The PDK used here is ASAP7 with modified .lib files: the timing, capacitance and power values were changed, while the .lef, .gds and wire RC files are unchanged. All results below are for the modified .lib, and differ from what the original PDK gives.

`config.mk`:
```
export PLATFORM = asap7
export DESIGN_NAME = round_ctrl
export DESIGN_NICKNAME = d
export VERILOG_FILES = /design/src/rtl/round_ctrl.sv
export SDC_FILE = /design/constraint.sdc
export NUM_CORES = 1
export LEC_CHECK = 0
export ABC_CLOCK_PERIOD_IN_PS = 470
export BUFFER_PORTS_ARGS = -buffer_cell BUFx3_ASAP7_75t_R
export CAP_MARGIN = 40
export CORE_ASPECT_RATIO = 1.75
export CORE_MARGIN = 1
export CORE_UTILIZATION = 45
export CORNER = TC
export CTS_BUF_LIST = BUFx4_ASAP7_75t_R BUFx8_ASAP7_75t_R
export CTS_CLUSTER_SIZE = 16
export DETAILED_ROUTE_END_ITERATION = 6
export MAX_ROUTING_LAYER = M5
export PLACE_DENSITY = 0.65
export SYNTH_ARGS = -nofsm -noshare
export SYNTH_HDL_FRONTEND = slang
export SYNTH_SLANG_ARGS = --single-unit
export TC_NLDM_LIB_FILES = /design/modified/asap7sc7p5t_AO_RVT_TT_nldm_211120.lib /design/modified/asap7sc7p5t_INVBUF_RVT_TT_nldm_220122.lib /design/modified/asap7sc7p5t_OA_RVT_TT_nldm_211120.lib /design/modified/asap7sc7p5t_SIMPLE_RVT_TT_nldm_211120.lib /design/modified/asap7sc7p5t_SEQ_RVT_TT_nldm_220123.lib
```
`constraint.sdc`:
```
# times in ps, capacitances in fF
create_clock -name clk -period 470 [get_ports clk]
set_input_delay 47 -clock clk [delete_from_list [all_inputs] [get_ports clk]]
set_output_delay 47 -clock clk [all_outputs]
set_load 1 [all_outputs]
```
`src/rtl/round_ctrl.sv`:
```
// round_ctrl: game round sequencer for a reaction game.
// Ports: clk, rst (sync, active-high); start, abort (levels); tick (timebase enable);
//   hit (player strike pulse); jump_start/new_ball (target pulses); ball_visible;
//   score/misses/round_num (8-bit tallies); react_time (16-bit ticks); busy; done.
module round_ctrl #(
  parameter int ROUNDS    = 10,
  parameter int TIMEOUT   = 1500,
  parameter int GAP_TICKS = 500
) (
  input  logic        clk,
  input  logic        rst,
  input  logic        start,
  input  logic        abort,
  input  logic        tick,
  input  logic        hit,
  output logic        jump_start,
  output logic        new_ball,
  output logic        ball_visible,
  output logic [7:0]  score,
  output logic [7:0]  misses,
  output logic [7:0]  round_num,
  output logic [15:0] react_time,
  output logic        busy,
  output logic        done
);
  typedef enum logic [1:0] {IDLE, ACTIVE, GAP, DONE} state_t;
  localparam logic [15:0] T_LAST = 16'(TIMEOUT - 1);
  localparam logic [15:0] G_LAST = 16'(GAP_TICKS - 1);
  localparam logic [7:0]  R_LAST = 8'(ROUNDS);
  state_t      state;
  logic [15:0] timer, gap_cnt;
  logic [7:0]  round_nxt;
  logic        last;
  assign round_nxt = round_num + 8'd1;
  assign last      = round_nxt == R_LAST;
  always_ff @(posedge clk) begin
    if (rst) begin
      state        <= IDLE;
      timer        <= '0;
      gap_cnt      <= '0;
      jump_start   <= 1'b0;
      new_ball     <= 1'b0;
      ball_visible <= 1'b0;
      score        <= '0;
      misses       <= '0;
      round_num    <= '0;
      react_time   <= '0;
      busy         <= 1'b0;
      done         <= 1'b0;
    end else begin
      jump_start <= 1'b0;
      new_ball   <= 1'b0;
      if (abort) begin
        state        <= IDLE;
        ball_visible <= 1'b0;
        busy         <= 1'b0;
        done         <= 1'b0;
      end else begin
        case (state)
          IDLE, DONE: if (start) begin
            state        <= ACTIVE;
            jump_start   <= 1'b1;
            ball_visible <= 1'b1;
            score        <= '0;
            misses       <= '0;
            round_num    <= '0;
            react_time   <= '0;
            timer        <= '0;
            gap_cnt      <= '0;
            busy         <= 1'b1;
            done         <= 1'b0;
          end
          ACTIVE: begin
            // a hit on the timeout tick is resolved as a hit
            if (hit || (tick && timer == T_LAST)) begin
              score        <= hit ? score + 8'd1 : score;
              misses       <= hit ? misses : misses + 8'd1;
              react_time   <= hit ? timer : react_time;
              round_num    <= round_nxt;
              ball_visible <= 1'b0;
              gap_cnt      <= '0;
              state        <= last ? DONE : GAP;
              busy         <= !last;
              done         <= last;
            end else if (tick) begin
              timer <= timer + 16'd1;
            end
          end
          GAP: if (tick) begin
            if (gap_cnt == G_LAST) begin
              state        <= ACTIVE;
              new_ball     <= 1'b1;
              ball_visible <= 1'b1;
              timer        <= '0;
              gap_cnt      <= '0;
            end else begin
              gap_cnt <= gap_cnt + 16'd1;
            end
          end
          default: state <= IDLE;
        endcase
      end
    end
  end
endmodule

```
`asap7_excerpts/config.mk`:
```
# From asap7/config.mk (excerpt)
# The design's config.mk overrides what is set with ?=.
export DONT_USE_CELLS          = *x1p*_ASAP7* *xp*_ASAP7*
export DONT_USE_CELLS          += SDF* ICG*
export IO_PLACER_H             ?= M4
export IO_PLACER_V             ?= M5
export MIN_ROUTING_LAYER       ?= M2
export MIN_CLK_ROUTING_LAYER   ?= M4
export MAX_ROUTING_LAYER       ?= M7
```
`asap7_excerpts/tech.lef`:
```
# From asap7/lef/asap7_tech_1x_201209.lef (excerpt)
LAYER M2
  TYPE ROUTING ;
  DIRECTION HORIZONTAL ;
  WIDTH 0.018 ;
  PITCH 0.045 0.036 ;
END M2
LAYER M3
  TYPE ROUTING ;
  DIRECTION VERTICAL ;
  PITCH 0.036 ;
  WIDTH 0.018 ;
END M3
LAYER M4
  TYPE ROUTING ;
  DIRECTION HORIZONTAL ;
  PITCH 0.048 ;
  WIDTH 0.024 ;
END M4
LAYER M5
  TYPE ROUTING ;
  DIRECTION VERTICAL ;
  PITCH 0.048 ;
  WIDTH 0.024 ;
END M5
LAYER M6
  TYPE ROUTING ;
  DIRECTION HORIZONTAL ;
  PITCH 0.064 ;
  WIDTH 0.032 ;
END M6
LAYER M7
  TYPE ROUTING ;
  DIRECTION VERTICAL ;
  PITCH 0.064 ;
  WIDTH 0.032 ;
  TYPE ROUTING ;
  DIRECTION VERTICAL ;
END M7
# From asap7/lef/asap7sc7p5t_28_R_1x_220121a.lef (excerpt)
SITE asap7sc7p5t
  CLASS CORE ;
  SIZE 0.054 BY 0.270 ;
END asap7sc7p5t
```
`asap7_excerpts/setRC.tcl`:
```
# From asap7/setRC.tcl (excerpt)
# kohm/um and fF/um, for estimates until the routed wires are extracted.
set_layer_rc -layer M2 -resistance 4.62311E-02 -capacitance 1.84542E-01
set_layer_rc -layer M3 -resistance 3.63251E-02 -capacitance 1.53955E-01
set_layer_rc -layer M4 -resistance 2.03083E-02 -capacitance 1.89434E-01
set_layer_rc -layer M5 -resistance 1.93005E-02 -capacitance 1.71593E-01
set_layer_rc -layer M6 -resistance 1.18619E-02 -capacitance 1.76146E-01
set_layer_rc -layer M7 -resistance 1.25311E-02 -capacitance 1.47030E-01
set_wire_rc -signal -resistance 3.23151E-02 -capacitance 1.73323E-01
set_wire_rc -clock -resistance 5.13971E-02 -capacitance 1.44549E-01
```
`asap7_excerpts/modified/cells.lib`:
```
/* modified .lib: these are not the original PDK's values */
/* Excerpt of the modified library that the flow read. Cells: for some kinds of gate, the type with
   the most instances after synthesis (run 1). It also covers part of the worst setup path after
   synthesis (run 1). Some of that path's arcs have their delay table, with only the index points
   near the path's slews and loads. Where several tables fit an arc's edges, the slowest sets its
   delay; tables that set no delay on this path are left out. The other tables are samples, cut to
   their first index points. Units and nominal conditions, the same in each file, are given once.
   Other cells, attributes and tables are omitted. */
/* /design/modified/asap7sc7p5t_AO_RVT_TT_nldm_211120.lib (modified) */
library (asap7sc7p5t_AO_RVT_TT_nldm_211120) {
  delay_model : table_lookup;
  capacitive_load_unit (1,ff);
  leakage_power_unit : "1pW";
  time_unit : "1ps";
  voltage_unit : "1V";
  input_threshold_pct_fall : 50;
  input_threshold_pct_rise : 50;
  nom_voltage : 0.7;
  output_threshold_pct_fall : 50;
  output_threshold_pct_rise : 50;
  slew_lower_threshold_pct_fall : 10;
  slew_lower_threshold_pct_rise : 10;
  slew_upper_threshold_pct_fall : 90;
  slew_upper_threshold_pct_rise : 90;
  lu_table_template (delay_template_7x7_x1) {
    variable_1 : input_net_transition;
    variable_2 : total_output_net_capacitance;
  }
  cell (AO21x1_ASAP7_75t_R) {
    area : 0.08748;
    leakage_power () {
      value : 134.68;
    }
    pin (Y) {
      direction : output;
      function : "(A1 * A2) + (B)";
      max_capacitance : 46.08;
      timing () {
        related_pin : "A1";
        timing_sense : positive_unate;
        timing_type : combinational;
        cell_fall (delay_template_7x7_x1) {
          index_1 ("10, 20");
          index_2 ("0.72, 1.44");
          values ( \
            "26.6723, 30.5049", \
            "30.7784, 34.5961" \
          );
        }
      }
    }
    pin (A1) {
      direction : input;
      capacitance : 0.66723;
    }
    pin (A2) {
      direction : input;
      capacitance : 0.684024;
    }
    pin (B) {
      direction : input;
      capacitance : 0.684884;
    }
  }
  cell (AOI211x1_ASAP7_75t_R) {
    area : 0.17496;
    pin (Y) {
      direction : output;
      function : "(!A1 * !B * !C) + (!A2 * !B * !C)";
      max_capacitance : 46.08;
      timing () {
        related_pin : "A2";
        timing_sense : negative_unate;
        timing_type : combinational;
        cell_fall (delay_template_7x7_x1) {
          index_1 ("20, 40");
          index_2 ("2.88, 5.76");
          values ( \
            "40.5377, 61.1938", \
            "48.8912, 69.8187" \
          );
        }
      }
    }
    pin (A1) {
      direction : input;
      capacitance : 0.985622;
    }
    pin (A2) {
      direction : input;
      capacitance : 1.08607;
    }
    pin (B) {
      direction : input;
      capacitance : 1.05681;
    }
    pin (C) {
      direction : input;
      capacitance : 1.15703;
    }
  }
}
/* /design/modified/asap7sc7p5t_INVBUF_RVT_TT_nldm_220122.lib (modified) */
library (asap7sc7p5t_INVBUF_RVT_TT_nldm_211120) {
  lu_table_template (delay_template_7x7_x1) {
    variable_1 : input_net_transition;
    variable_2 : total_output_net_capacitance;
  }
  cell (BUFx2_ASAP7_75t_R) {
    area : 0.0729;
    leakage_power () {
      value : 121.419;
    }
    pin (Y) {
      direction : output;
      function : "A";
      max_capacitance : 92.16;
    }
    pin (A) {
      direction : input;
      capacitance : 0.571679;
    }
  }
  cell (BUFx6f_ASAP7_75t_R) {
    area : 0.1458;
    pin (Y) {
      direction : output;
      function : "A";
      max_capacitance : 184.32;
      timing () {
        related_pin : "A";
        timing_sense : positive_unate;
        timing_type : combinational;
        cell_fall (delay_template_7x7_x1) {
          index_1 ("20, 40, 80");
          index_2 ("5.76, 11.52, 23.04");
          values ( \
            "19.9571, 23.1597, 28.8594", \
            "25.162, 28.4758, 34.2223", \
            "32.3963, 35.8485, 41.7438" \
          );
        }
      }
    }
    pin (A) {
      direction : input;
      capacitance : 1.28707;
    }
  }
  cell (INVx1_ASAP7_75t_R) {
    area : 0.04374;
    leakage_power () {
      value : 38.3691;
    }
    pin (Y) {
      direction : output;
      function : "!A";
      max_capacitance : 46.08;
      timing () {
        related_pin : "A";
        timing_sense : negative_unate;
        timing_type : combinational;
        cell_rise (delay_template_7x7_x1) {
          index_1 ("5, 10, 20");
          index_2 ("0.72, 1.44, 2.88");
          values ( \
            "7.32158, 10.4317, 16.51", \
            "9.22132, 12.3129, 18.3517", \
            "12.2888, 16.1847, 22.4345" \
          );
        }
      }
    }
    pin (A) {
      direction : input;
      capacitance : 0.669522;
    }
  }
}
/* /design/modified/asap7sc7p5t_OA_RVT_TT_nldm_211120.lib (modified) */
library (asap7sc7p5t_OA_RVT_TT_nldm_211120) {
  lu_table_template (delay_template_7x7_x1) {
    variable_1 : input_net_transition;
    variable_2 : total_output_net_capacitance;
  }
  cell (OA211x2_ASAP7_75t_R) {
    area : 0.11664;
    pin (Y) {
      direction : output;
      function : "(A1 * B * C) + (A2 * B * C)";
      max_capacitance : 92.16;
      timing () {
        related_pin : "B";
        timing_sense : positive_unate;
        timing_type : combinational;
        when : "(A1 * A2 * C)";
        cell_fall (delay_template_7x7_x1) {
          index_1 ("5, 10");
          index_2 ("1.44, 2.88, 5.76");
          values ( \
            "41.4062, 46.1369, 53.7221", \
            "43.4658, 48.2362, 55.7766" \
          );
        }
      }
    }
    pin (A1) {
      direction : input;
      capacitance : 0.497854;
    }
    pin (A2) {
      direction : input;
      capacitance : 0.527246;
    }
    pin (B) {
      direction : input;
      capacitance : 0.401688;
    }
    pin (C) {
      direction : input;
      capacitance : 0.412543;
    }
  }
  cell (OA21x2_ASAP7_75t_R) {
    area : 0.10206;
    leakage_power () {
      value : 186.713;
    }
    pin (Y) {
      direction : output;
      function : "(A1 * B) + (A2 * B)";
      max_capacitance : 92.16;
    }
    pin (A1) {
      direction : input;
      capacitance : 0.565778;
    }
    pin (A2) {
      direction : input;
      capacitance : 0.596589;
    }
    pin (B) {
      direction : input;
      capacitance : 0.584107;
    }
  }
}
/* /design/modified/asap7sc7p5t_SIMPLE_RVT_TT_nldm_211120.lib (modified) */
library (asap7sc7p5t_SIMPLE_RVT_TT_nldm_211120) {
  lu_table_template (delay_template_7x7_x1) {
    variable_1 : input_net_transition;
    variable_2 : total_output_net_capacitance;
  }
  power_lut_template (power_template_7x7_x1) {
    variable_1 : input_transition_time;
    variable_2 : total_output_net_capacitance;
  }
  cell (AND3x1_ASAP7_75t_R) {
    area : 0.08748;
    leakage_power () {
      value : 145.094;
    }
    pin (Y) {
      direction : output;
      function : "(A * B * C)";
      max_capacitance : 46.08;
      internal_power () {
        related_pin : "C";
        rise_power (power_template_7x7_x1) {
          index_1 ("5, 10, 20");
          index_2 ("0.72, 1.44");
          values ( \
            "0.165378, 0.172592", \
            "0.159939, 0.166823", \
            "0.151922, 0.158167" \
          );
        }
      }
    }
    pin (A) {
      direction : input;
      capacitance : 0.701808;
    }
    pin (B) {
      direction : input;
      capacitance : 0.658088;
    }
    pin (C) {
      direction : input;
      capacitance : 0.657225;
    }
  }
  cell (AND4x1_ASAP7_75t_R) {
    area : 0.10206;
    pin (Y) {
      direction : output;
      function : "(A * B * C * D)";
      max_capacitance : 46.08;
      timing () {
        related_pin : "B";
        timing_sense : positive_unate;
        timing_type : combinational;
        cell_rise (delay_template_7x7_x1) {
          index_1 ("20, 40, 80, 160");
          index_2 ("0.72, 1.44, 2.88");
          values ( \
            "25.6216, 29.0205, 34.7374", \
            "29.221, 32.6599, 38.2835", \
            "34.4738, 37.9937, 43.9194", \
            "41.9527, 45.6082, 51.5656" \
          );
        }
      }
    }
    pin (A) {
      direction : input;
      capacitance : 0.707598;
    }
    pin (B) {
      direction : input;
      capacitance : 0.6575;
    }
    pin (C) {
      direction : input;
      capacitance : 0.653672;
    }
    pin (D) {
      direction : input;
      capacitance : 0.675657;
    }
  }
  cell (AND5x2_ASAP7_75t_R) {
    area : 0.2916;
    pin (Y) {
      direction : output;
      function : "(A * B * C * D * E)";
      max_capacitance : 368.64;
      timing () {
        related_pin : "E";
        timing_sense : positive_unate;
        timing_type : combinational;
        cell_rise (delay_template_7x7_x1) {
          index_1 ("10, 20");
          index_2 ("5.76, 11.52");
          values ( \
            "41.67, 52.4323", \
            "43.2212, 53.9842" \
          );
        }
      }
    }
    pin (A) {
      direction : input;
      capacitance : 1.18692;
    }
    pin (B) {
      direction : input;
      capacitance : 1.12928;
    }
    pin (C) {
      direction : input;
      capacitance : 1.1636;
    }
    pin (D) {
      direction : input;
      capacitance : 1.12767;
    }
    pin (E) {
      direction : input;
      capacitance : 1.11257;
    }
  }
  cell (NAND2x1_ASAP7_75t_R) {
    area : 0.08748;
    leakage_power () {
      value : 118.606;
    }
    pin (Y) {
      direction : output;
      function : "(!A) + (!B)";
      max_capacitance : 46.08;
      timing () {
        related_pin : "A";
        timing_sense : negative_unate;
        timing_type : combinational;
        cell_rise (delay_template_7x7_x1) {
          index_1 ("5, 10");
          index_2 ("0.72, 1.44");
          values ( \
            "10.896, 14.0084", \
            "12.6971, 15.9117" \
          );
        }
      }
    }
    pin (A) {
      direction : input;
      capacitance : 1.0991;
    }
    pin (B) {
      direction : input;
      capacitance : 1.09927;
    }
  }
  cell (NOR2x1_ASAP7_75t_R) {
    area : 0.08748;
    leakage_power () {
      value : 106.682;
    }
    pin (Y) {
      direction : output;
      function : "(!A * !B)";
      max_capacitance : 46.08;
      timing () {
        related_pin : "A";
        timing_sense : negative_unate;
        timing_type : combinational;
        cell_rise (delay_template_7x7_x1) {
          index_1 ("5, 10");
          index_2 ("0.72, 1.44");
          values ( \
            "7.50189, 9.76969", \
            "8.71725, 11.003" \
          );
        }
      }
    }
    pin (A) {
      direction : input;
      capacitance : 1.0314;
    }
    pin (B) {
      direction : input;
      capacitance : 1.0477;
    }
  }
  cell (OR3x1_ASAP7_75t_R) {
    area : 0.08748;
    leakage_power () {
      value : 101.75;
    }
    pin (Y) {
      direction : output;
      function : "(A) + (B) + (C)";
      max_capacitance : 46.08;
      timing () {
        related_pin : "A";
        timing_sense : positive_unate;
        timing_type : combinational;
        cell_rise (delay_template_7x7_x1) {
          index_1 ("5, 10, 20");
          index_2 ("0.72, 1.44");
          values ( \
            "9.44634, 11.6191", \
            "10.6361, 12.8048", \
            "12.6773, 14.8513" \
          );
        }
      }
      internal_power () {
        related_pin : "C";
        rise_power (power_template_7x7_x1) {
          index_1 ("5, 10, 20");
          index_2 ("0.72, 1.44, 2.88");
          values ( \
            "0.129442, 0.134858, 0.13953", \
            "0.124669, 0.129984, 0.135505", \
            "0.119702, 0.123858, 0.1284" \
          );
        }
      }
    }
    pin (A) {
      direction : input;
      capacitance : 0.63883;
    }
    pin (B) {
      direction : input;
      capacitance : 0.597307;
    }
    pin (C) {
      direction : input;
      capacitance : 0.597616;
    }
  }
  cell (XOR2x2_ASAP7_75t_R) {
    area : 0.16038;
    leakage_power () {
      value : 177.078;
    }
    pin (Y) {
      direction : output;
      function : "(A * !B) + (!A * B)";
      max_capacitance : 92.16;
      timing () {
        related_pin : "A";
        timing_sense : positive_unate;
        timing_type : combinational;
        when : "!B";
        cell_rise (delay_template_7x7_x1) {
          index_1 ("5, 10, 20");
          index_2 ("1.44, 2.88");
          values ( \
            "20.3816, 23.8383", \
            "21.449, 24.9032", \
            "23.428, 26.8662" \
          );
        }
      }
    }
    pin (A) {
      direction : input;
      capacitance : 0.79192;
    }
    pin (B) {
      direction : input;
      capacitance : 0.835947;
    }
  }
}
/* /design/modified/asap7sc7p5t_SEQ_RVT_TT_nldm_220123.lib (modified) */
library (asap7sc7p5t_SEQ_RVT_TT_nldm_220123) {
  lu_table_template (delay_template_7x7) {
    variable_1 : input_net_transition;
    variable_2 : total_output_net_capacitance;
  }
  power_lut_template (passive_power_template_7x1) {
    variable_1 : input_transition_time;
  }
  cell (DFFHQNx1_ASAP7_75t_R) {
    area : 0.2916;
    leakage_power () {
      value : 158.519;
    }
    pin (QN) {
      direction : output;
      function : "IQN";
      max_capacitance : 46.08;
      timing () {
        related_pin : "CLK";
        timing_sense : non_unate;
        timing_type : rising_edge;
        cell_rise (delay_template_7x7) {
          index_1 ("5, 10, 20");
          index_2 ("2.88, 5.76, 11.52");
          values ( \
            "55.5163, 67.8923, 89.8726", \
            "57.1279, 69.5022, 91.4826", \
            "60.1585, 72.534, 94.514" \
          );
        }
      }
    }
    pin (CLK) {
      direction : input;
      capacitance : 0.403526;
      internal_power () {
        when : "(!D * !QN)";
        fall_power (passive_power_template_7x1) {
          index_1 ("5, 10, 20");
          values ( \
            "0.694343, 0.69019, 0.683052" \
          );
        }
      }
    }
    pin (D) {
      direction : input;
      capacitance : 0.474999;
    }
    ff (IQN,IQNN) {
      clocked_on : "CLK";
      next_state : "!D";
    }
  }
}
```
Results with the modified .lib:
## Cells and area after synthesis (run 1), for the excerpt's cell types

Cells by type:

| library cell | number | area (um^2) |
|---|---|---|
| DFFHQNx1 | 79 | 23.036 |
| INVx1 | 70 | 3.062 |
| OR3x1 | 44 | 3.849 |
| AND3x1 | 37 | 3.237 |
| OA21x2 | 31 | 3.164 |
| AO21x1 | 30 | 2.624 |
| NOR2x1 | 29 | 2.537 |
| NAND2x1 | 25 | 2.187 |
| BUFx2 | 24 | 1.750 |
| OA211x2 | 14 | 1.633 |
| AND4x1 | 10 | 1.021 |
| AOI211x1 | 5 | 0.875 |
| XOR2x2 | 5 | 0.802 |
| BUFx6f | 2 | 0.292 |
| AND5x2 | 1 | 0.292 |
| types not in the excerpt (17) | 113 | 12.874 |
| all cells | 519 | 63.233 |

## Cell delays on the worst setup path before layout (run 1)

Ideal clock, no wire load.

- Path kind: register to register
- Launch clock arrival: 0.0 ps

Arcs:

| library cell | pins | transitions | input transition (ps) | load capacitance (fF) | arc delay (ps) | arrival at the output (ps) |
|---|---|---|---|---|---|---|
| DFFHQNx1 | CLK -> QN | rise -> rise | 0.0 | 4.95 | 62.8 | 62.8 |
| AND4x1 | B -> Y | rise -> rise | 50.3 | 1.11 | 32.5 | 95.2 |
| AND5x2 | E -> Y | rise -> rise | 15.4 | 2.65 | 36.7 | 131.9 |
| AO21x2 | A1 -> Y | rise -> rise | 18.2 | 4.46 | 38.3 | 170.2 |
| AOI211x1 | A2 -> Y | rise -> fall | 31.4 | 3.28 | 48.2 | 218.4 |
| BUFx6f | A -> Y | fall -> fall | 67.8 | 8.21 | 31.6 | 250.1 |
| AO21x1 | A1 -> Y | fall -> fall | 13.7 | 0.40 | 26.5 | 276.5 |
| OA211x2 | B -> Y | fall -> fall | 9.9 | 0.47 | 40.2 | 316.8 |

- Arrival: 316.8 ps
- Required time: 463.2 ps
- Path slack: 146.5 ps

Results with the modified .lib:
==> results.ini, run 1 <==
[detailed_routing]
wl_per_cell_um=1.93
vias=4696
dr.first_iter.drc_count=110
drc=0
routed_wl_um=1310
drt-pass1-iter-count=3
ant_nets=0
viasPerCell=6.93

[cts]
insertion_delay_ps=55
cts-root-buf=BUFx4
cts_buffers=9
tritoncts=done
cts_setup_buffers=0
clockBufferDepth=2
clock-sinks=79
cts-htree-levels=3
ctsHoldBuffers=0
path_clk_slew_ps=21
cts_resized=0

[min_path]
hold_class=in2reg
hold_end=jump_start
hp-start=start
hold_depth=2

[yosys]
yosysTopAreaCellShare=0.364
netlist-cell-type-count=32
syn_area_um2=63.2
synthTopCellsByCount=DFFHQNx1 (79), INVx1 (70), OR3x1 (44)
synth_top_area_cell=DFFHQNx1
synth_area_leaders=DFFHQNx1 (36%), OR3x1 (6.1%), AND3x1 (5.1%)
synth_seq_cells=79
yosys_warnings=1
synth_nets=525
avgSynthCellArea_um2=0.122
synth_most_common_cell=DFFHQNx1
synth_seq_area_share=0.364
async_flop_share=0
yosys_most_used_dff=DFFHQNx1
syn_inst=519

[floorplanning]
ios=51
initial_core_util=0.461
dieHeight_um=17.7
die_x_um=11.0
core_um2=137
die_area_um2=194
placementRows=57

[outcome]
status=finished clean

[sta]
drv_slew=0
maxClockFrequency_mhz=2730
clock_skew_ps=4.16
worst_pin_slew_ps=104
maxSlewHeadroom=0.674
finalHoldViolCount=0
timing.hold.ws_ps=6.05
fin_crit_sh=0.780
period_needed_ps=366
finalSetupTns_ps=0
rsz0062_at_grt=false
setup_viol=0

[critical_path]
worst_ep_required_time_ps=512
r2r-start=state[0]
cp.arrival_ps=409
reg2reg_slack_ps=104
critPathLaunchType=flip-flop
r2r_end=timer[0]
end_kind=flip-flop
rr_worst_depth=6
startpoint=state[0]
crit_type=reg2reg
critPathMaxFanout=14

[global_routing]
grtUsagem2=0.155
grt_pass1_vias=4437
top_usage_layer=M3
grt_use_m3=0.195
grt_pass1_wl_um=2090
grt_usage=0.107
grt_max_degree=27
grt_overflow=0
use_m4=0.0193

[layout]
drive_above_1_share=0.289
utilization=0.517
area_delta_synth_final_pct=12.2
antenna_cells=0
final_area_um2=70.9
final_cell_count_no_fill=678
layout.nets=565

[flow_run]
maxCapViolations=0

[pwr]
power_frac_seq=0.549
power.internal_mw=0.348
pwr-share-clk=0.359
power_density_nw_per_um2=6250
switching_share=0.216
p_leak_nw=65.0
vdd.ir_drop.worst_v=0.00152
switchingPower_mw=0.0956
combPwrFrac=0.092

[placement]
hpwl_um=1000
place_congestion=0.642
io_buffers=50
dpl.cell_count=662
post_dp_cell_area_um2=69.3

-- power groups by stage --
stage,logic (mW),registers (mW),clock network (mW)
after floorplan,0.0374,0.252,0
after global placement,0.0406,0.253,0
after detailed placement,0.0409,0.253,0
after CTS,0.0410,0.244,0.160
after global routing,0.0424,0.243,0.167
final,0.0410,0.243,0.159
-- cell type report --
class                      count  area, µm²
clock buffer                  10       1.09
timing repair buffer          55       4.81
clock inverter                 6      0.510
inverter                      71       3.12
sequential                    79       23.0
multi-input combinational    343       35.0
tap                          114       3.32
fill                         766       66.2
-- flip-flops by register name (all words and copies together) (netlist names) --
signal and flops:
ball_visible 1, busy 1, done 1, gap_cnt 16, jump_start 1, misses 8
new_ball 1, react_time 16, round_num 8, score 8, state 2, timer 16
-- through the flow --
step / total power, mW / setup WS (ps)
4_1_cts: 0.445 / 107
3_3_place_gp: 0.294 / 111
5_1_grt: 0.452 / 94.1
3_5_place_dp: 0.294 / 105
2_1_floorplan: 0.289 / 146
6_report: 0.443 / 104
-- critical path: stages (launching register included) --
cell and delay [ps]:
DFFHQNx1 93, XNOR2x2 47, NAND2x1 19, AO21x1 49
AO211x2 75, OA21x2 41, OA21x2 25
-- logic make-up (layout without fill, tap and decap cells) --
logic type / after synthesis / after routing / share of synthesized area
flip-flops: 79 / 79 / 0.364
AND/OR/NAND/NOR: 212 / 212 / 0.314
AO/OA/AOI/OAI: 122 / 122 / 0.217
buffers and inverters: 97 / 142 / 0.0816
XOR/XNOR: 9 / 9 / 0.0228
-- placed cells by master (no fill, tap or decap), types with 10 or more instances in the layout --
cell / synthesis / routed
DFFHQNx1: 79 / 79
INVx1: 70 / 70
BUFx3: 0 / 55
OR3x1: 44 / 44
AND3x1: 37 / 37
OA21x2: 31 / 31
AO21x1: 30 / 30
NOR2x1: 29 / 29
NAND2x1: 25 / 25
AND2x2: 25 / 25
OR4x1: 20 / 20
AOI21x1: 14 / 14
OAI21x1: 14 / 14
OA211x2: 14 / 14
AND4x1: 10 / 10
-- per-layer routing --
metal / wire [µm] / share of wire
M7: 0 / 0
M6: 0 / 0
M5: 28 / 0.021
M4: 77 / 0.059
M3: 746 / 0.57
M2: 457 / 0.35
-- worst max-delay path by stage --
stage                            to  slack (ps)  cells after the start
after floorplan           timer[12]         146                      7
after global placement     timer[7]         111                      6
after detailed placement   timer[7]         105                      6
after CTS                  timer[6]         107                      6
after global routing       timer[6]          94                      6
final                      timer[0]         104                      6
Power figures use the tool's default switching activity.
==> run 2: changes to the inputs <==
--- a/config.mk
+++ b/config.mk
@@ -5,7 +5,8 @@
 export SDC_FILE = /design/constraint.sdc
 export NUM_CORES = 1
 export LEC_CHECK = 0
-export ABC_CLOCK_PERIOD_IN_PS = 470
+export ABC_AREA = 1
+export ABC_CLOCK_PERIOD_IN_PS = 290
 export BUFFER_PORTS_ARGS = -buffer_cell BUFx3_ASAP7_75t_R
 export CAP_MARGIN = 40
 export CORE_ASPECT_RATIO = 1.75
@@ -16,7 +17,7 @@
 export CTS_CLUSTER_SIZE = 16
 export DETAILED_ROUTE_END_ITERATION = 6
 export MAX_ROUTING_LAYER = M5
-export PLACE_DENSITY = 0.65
+export PLACE_DENSITY = 0.67
 export SYNTH_ARGS = -nofsm -noshare
 export SYNTH_HDL_FRONTEND = slang
 export SYNTH_SLANG_ARGS = --single-unit
==> constraint.sdc (replaced) <==
# times in ps, capacitances in fF
create_clock -name clk -period 290 [get_ports clk]
set_input_delay 29 -clock clk [delete_from_list [all_inputs] [get_ports clk]]
set_output_delay 29 -clock clk [all_outputs]
set_load 1 [all_outputs]
Results with the modified .lib:
==> results.ini, run 2 <==
[detailed_routing]
drt-pass1-iter-count=3  ; unchanged
wl_m3_um=784  ; +5.1%
wl_per_cell_um=1.63  ; -16%
vias=5058  ; +7.7%
routed_wl_um=1370  ; +4.8%
drt-m2-wl_um=487  ; +6.6%
dr.first_iter.drc_count=72  ; -35%
wl_m4_um=51  ; -34%
drc=0  ; unchanged
ant_nets=0  ; unchanged
viasPerCell=6.01  ; -13%

[cts]
path_clk_slew_ps=19  ; about the same
cts_buffers=9  ; unchanged
clock-sinks=79  ; unchanged
insertion_delay_ps=54  ; about the same
clockBufferDepth=2  ; unchanged
cts-htree-levels=3  ; unchanged
tritoncts=done
cts-root-buf=BUFx4

[flow_run]
maxCapViolations=0  ; unchanged

[critical_path]
slowest_delay_ps=67  ; -26 ps
cp.arrival_ps=323  ; -86 ps
reg2reg_slack_ps=10  ; -94 ps
cpMostUsedCell=NOR2x1
end_kind=flip-flop
crit_path_top_delay_cell=DFFHQNx2
critPathLaunchType=flip-flop
rr_worst_depth=10  ; +4
crit_type=reg2reg
path_cells=INVx2 > NOR2x1 > BUFx6f > INVx6 > NOR2x2 > OAI21x1 > BUFx6f > AND2x2 > NOR2x1 > NOR2x1
r2r_end=round_num[2]
critPathMaxFanout=29  ; +15
worst_ep_required_time_ps=333  ; -180 ps
critPathBufInv=4  ; +4
path_delay_family=buffers and inverters
r2r-start=state[1]

[sta]
maxClockFrequency_mhz=3570  ; +31%
timing.hold.ws_ps=4.35  ; -1.70 ps
period_needed_ps=280  ; -86.2 ps
maxSlewHeadroom=0.748  ; +0.0740
clock_skew_ps=4.05  ; -0.106 ps
finalHoldViolCount=0  ; unchanged
rsz0062_at_grt=true
drv_slew=0  ; unchanged
fin_crit_sh=0.967  ; +0.187
worst_pin_slew_ps=80.7  ; -23.7 ps
setup_viol=0  ; unchanged

[layout]
final_cell_count_no_fill=842  ; +24%
fill_cells=876  ; +14%
largestRegisters=gap_cnt x16, react_time x16, timer x16
area_delta_synth_final_pct=15.8
ff_latch_area_um2=23.1  ; about the same
layout_common_cells=NOR2x1 (187), BUFx3 (83), DFFHQNx1 (78)
antenna_cells=0  ; unchanged
utilization=0.534  ; +0.0163
final_area_um2=84.0  ; +18%
multi_input_area_um2=43.7  ; +25%
drive_above_1_share=0.285  ; -0.00428
layout.nets=721  ; +28%
layout_commonest_cell=NOR2x1

[yosys]
synthTopCellsByCount=NOR2x1 (187), DFFHQNx1 (79), INVx1 (78)
yosys_most_used_dff=DFFHQNx1
synth_seq_cells=79  ; unchanged
syn_area_um2=72.6  ; +15%
yosys_warnings=1  ; unchanged
synth_nets=644  ; +23%
synth_top_area_cell=DFFHQNx1
yosysTopAreaCellShare=0.318  ; -0.0468
synth_seq_area_share=0.318  ; -0.0468
synth_most_common_cell=NOR2x1
synth_area_leaders=DFFHQNx1 (32%), NOR2x1 (23%), OR3x1 (5.7%)
async_flop_share=0  ; unchanged
avgSynthCellArea_um2=0.114  ; -6.7%
syn_inst=638  ; +23%
netlist-cell-type-count=31  ; -3.1%

[placement]
dpl.cell_count=821  ; +24%
io_buffers=50  ; unchanged
post_dp_cell_area_um2=81.9  ; +18%
hpwl_um=1050  ; +4.1%
place_congestion=0.591  ; -8.0%

[min_path]
hold_depth=3  ; +1
hold_end=jump_start
hp-start=start
hold_class=in2reg

[outcome]
status=finished clean

[floorplanning]
core_um2=157  ; +15%
ios=51  ; unchanged
placementRows=61  ; +7.0%
die_area_um2=218  ; +13%
initial_core_util=0.461  ; about the same
die_x_um=11.6  ; +5.8%
dieHeight_um=18.8  ; +6.3%

[global_routing]
grt_usage=0.103  ; -0.00413
grt_pass1_wl_um=2240  ; +7.0%
grt_pass1_vias=4985  ; +12%
grt_max_degree=30  ; +11%
grt_overflow=0  ; unchanged

[pwr]
power_mw=0.774  ; +74%
vdd.ir_drop.worst_v=0.00300  ; +97%
power_density_nw_per_um2=9210  ; +47%
p_leak_nw=79.9  ; +23%

## run 2: final cells by class
class                           instances  area share
Timing Repair Buffer                   91      0.0982
Sequential cell                        79       0.274
Multi-Input combinational cell        448       0.520
Clock inverter                          6     0.00486
Inverter                               86      0.0476
Tap cell                              122      0.0424
Clock buffer                           10      0.0122
## run 2: repair_timing
action,in CTS,in global routing
endpoints found under the setup margin,10,13
setup buffers,0,3
gates resized for setup,3,4
pin swaps,0,1
hold endpoints to repair,2,0
hold buffers,2,0
## run 2: how the worst max path moves through the flow
| stage | to | start | depth (start not counted) |
|---|---|---|---|
| after CTS | round_num[2] | state[1] | 10 |
| final | round_num[2] | state[1] | 10 |
| after detailed placement | misses[6] | state[1] | 10 |
| after global routing | round_num[2] | timer[6] | 12 |
| after floorplan | round_num[5] | timer[6] | 11 |
| after global placement | misses[7] | state[1] | 10 |
## run 2: cells by family after synthesis
logic type | Yosys count | share of synthesized area
AOI/OAI and AO/OA | 62 | 0.0904
xor gates and xnor gates | 21 | 0.0464
buffers and inverters | 111 | 0.0818
DFF | 79 | 0.318
and+or+nand+nor | 365 | 0.464
## run 2: layer usage
metal,vias up,track usage,part of all wire
M3,139,0.187,0.57
M5,0,0.0252,0.035
M4,51,0.0161,0.037
M7,-,-,0
M2,2721,0.151,0.35
M1,2147,-,-
M6,0,-,0
## run 2: power by group
group,switching [mW],internal (mW)
logic,0.0613,0.0690
registers,0.00510,0.402
clock network,0.107,0.130
total,0.173,0.600
## run 2: stage by stage
step	setup TNS [ps]	setup WS, ps
floorplan	-0.258	-0.258
global placement	-50.5	-8.76
detailed placement	-120	-17.2
CTS	0	2.89
global route	-1.41	-1.41
finish	0	9.71
## run 2: worst register-to-register path: cells and delay by family, from the launching register on
kind            cells  stage delay, ps
flops               1              67
buf+inv             4             105
simple gates        5              76
compound gates      1              22
==> run 3: changes to the inputs <==
--- a/config.mk
+++ b/config.mk
@@ -18,6 +18,7 @@
 export DETAILED_ROUTE_END_ITERATION = 6
 export MAX_ROUTING_LAYER = M5
 export PLACE_DENSITY = 0.67
+export REMOVE_ABC_BUFFERS = 1
 export SYNTH_ARGS = -nofsm -noshare
 export SYNTH_HDL_FRONTEND = slang
 export SYNTH_SLANG_ARGS = --single-unit
Results with the modified .lib:
==> results.ini, run 3 (synthesis gave the netlist of run 2 again) <==
[detailed_routing]
viasPerCell=6.01  ; about the same
ant_nets=0  ; unchanged
dr.first_iter.drc_count=58  ; -19%
drc=0  ; unchanged
wl_per_cell_um=1.67  ; +2.6%
drt-pass1-iter-count=3  ; unchanged
vias=5043  ; -0.30%
routed_wl_um=1400  ; +2.2%

[cts]
clockBufferDepth=2  ; unchanged
clock-sinks=79  ; unchanged
insertion_delay_ps=55  ; about the same
cts-htree-levels=3  ; unchanged
cts_buffers=9  ; unchanged
path_clk_slew_ps=22  ; +3 ps
cts_setup_buffers=0  ; unchanged
tritoncts=done
cts-root-buf=BUFx4

[min_path]
hp-start=tick
hold_end=new_ball
hold_depth=3  ; unchanged
hold_class=in2reg

[global_routing]
use_m4=0.0166  ; +0.000548
grt_max_degree=30  ; unchanged
grtUsagem2=0.144  ; -0.00634
grt_pass1_wl_um=2290  ; +2.6%
top_usage_layer=M3
grt_pass1_vias=5083  ; +2.0%
grt_use_m3=0.200  ; +0.0137
grt_overflow=0  ; unchanged
grt_usage=0.106  ; +0.00344

[sta]
rsz0062_at_grt=true
period_needed_ps=280  ; -0.695 ps
drv_slew=0  ; unchanged
maxSlewHeadroom=0.687  ; -0.0607
fin_crit_sh=0.964  ; -0.00240
maxClockFrequency_mhz=3580  ; +0.25%
finalHoldViolCount=0  ; unchanged
clock_skew_ps=4.91  ; +0.855 ps
worst_pin_slew_ps=100  ; +19.4 ps
setup_viol=0  ; unchanged

[floorplanning]
initial_core_util=0.461  ; unchanged
core_um2=157  ; unchanged
die_x_um=11.6  ; unchanged
die_area_um2=218  ; unchanged
placementRows=61  ; unchanged
dieHeight_um=18.8  ; unchanged
ios=51  ; unchanged

[critical_path]
critPathLaunchType=flip-flop
rr_worst_depth=12  ; +2
reg2reg_slack_ps=10  ; about the same
critPathMaxFanout=10  ; -66%
crit_type=reg2reg
r2r-start=timer[6]
worst_ep_required_time_ps=331  ; -2 ps
cp.arrival_ps=320  ; -3 ps
r2r_end=misses[6]
end_kind=flip-flop

[layout]
drive_above_1_share=0.279  ; -0.00578
area_delta_synth_final_pct=15.3
layout_commonest_cell=NOR2x1
ff_latch_area_um2=23.0  ; about the same
layout.nets=718  ; -0.42%
layout_common_cells=NOR2x1 (187), BUFx3 (81), DFFHQNx1 (79)
multi_input_area_um2=43.7  ; unchanged
largestRegisters=gap_cnt x16, react_time x16, timer x16
fill_cells=875  ; -0.11%
final_cell_count_no_fill=839  ; -0.36%
antenna_cells=0  ; unchanged
utilization=0.531  ; -0.00213

[pwr]
combPwrFrac=0.168  ; about the same
switchingPower_mw=0.180  ; +3.9%
power_frac_seq=0.517  ; -0.009
p_leak_nw=78.9  ; -1.2%
vdd.ir_drop.worst_v=0.00267  ; -11%
pwr-share-clk=0.314  ; +0.009
switching_share=0.229  ; +0.00548
power.internal_mw=0.605  ; +0.68%
power_mw=0.784  ; +1.4%
power_density_nw_per_um2=9380  ; +1.8%

[outcome]
status=finished clean

[placement]
place_congestion=0.574  ; -2.9%
hpwl_um=1100  ; +5.2%
dpl.cell_count=820  ; -0.12%
io_buffers=50  ; unchanged

[flow_run]
maxCapViolations=0  ; unchanged

-- run 3: area by class of cell --
cell class / instances / share of cell area
multi-input cells: 448 / 0.522
clock buffers: 10 / 0.0122
flip-flops and latches: 79 / 0.275
inverters: 86 / 0.0472
well taps: 122 / 0.0425
clock inverters: 6 / 0.00593
repair buffers: 88 / 0.0943
-- run 3: power by group through the flow --
| stage | logic [mW] | clock network [mW] | registers (mW) |
|---|---|---|---|
| 3_5_place_dp | 0.130 | 0 | 0.422 |
| 2_1_floorplan | 0.0797 | 0 | 0.422 |
| 3_3_place_gp | 0.130 | 0 | 0.422 |
| 6_report | 0.132 | 0.247 | 0.406 |
| 4_1_cts | 0.132 | 0.249 | 0.406 |
| 5_1_grt | 0.137 | 0.258 | 0.406 |
-- run 3: critical path, stage by stage, from the launching register on --
cell and delay, ps:
DFFHQNx1 67, INVx4 18, NAND2x2 14, NOR2x1 11, NAND2x1 14, NOR3x1 15, NOR2x2 14, NOR2x2 20
NOR2x1 28, NOR3x2 27, NOR2x1 14, NOR2x1 11, NOR2x1 8
-- run 3: metal layers --
metal | vias up | wire length, µm
M4 | 45 | 73
M5 | 0 | 52
M1 | 2141 | -
M3 | 168 | 805
M7 | - | 0
M6 | 0 | 0
M2 | 2689 | 470
-- run 3: worst max-delay path by stage --
stage	slack (ps)	to	from
5_1_grt	-1	misses[5]	state[1]
2_1_floorplan	-123	timer[14]	state[1]
3_5_place_dp	1	misses[7]	state[1]
4_1_cts	7	round_num[2]	state[1]
3_3_place_gp	4	misses[6]	state[1]
6_report	10	misses[6]	timer[6]
-- run 3: metrics by stage --
| stage | setup TNS, ps | hold WS, ps | area (µm²) | setup WS, ps |
|---|---|---|---|---|
| 6_report | 0 | 3.10 | 83.7 | 10.4 |
| 5_1_grt | -1.59 | 0.218 | 83.7 | -1.19 |
| 4_1_cts | 0 | 1.25 | 83.6 | 7.20 |
| 3_5_place_dp | 0 | 48.8 | 81.8 | 1.00 |
| 3_3_place_gp | 0 | 48.5 | 81.8 | 4.18 |
| 2_1_floorplan | -7566 | 24.9 | 70.5 | -123 |
-- run 3: what timing repair did --
action | 4_1_cts | 5_1_grt
gates resized for setup | 1 | 2
endpoints found under the hold margin | 2 | 1
endpoints found under the setup margin | 1 | 9
hold buffers | 2 | 1
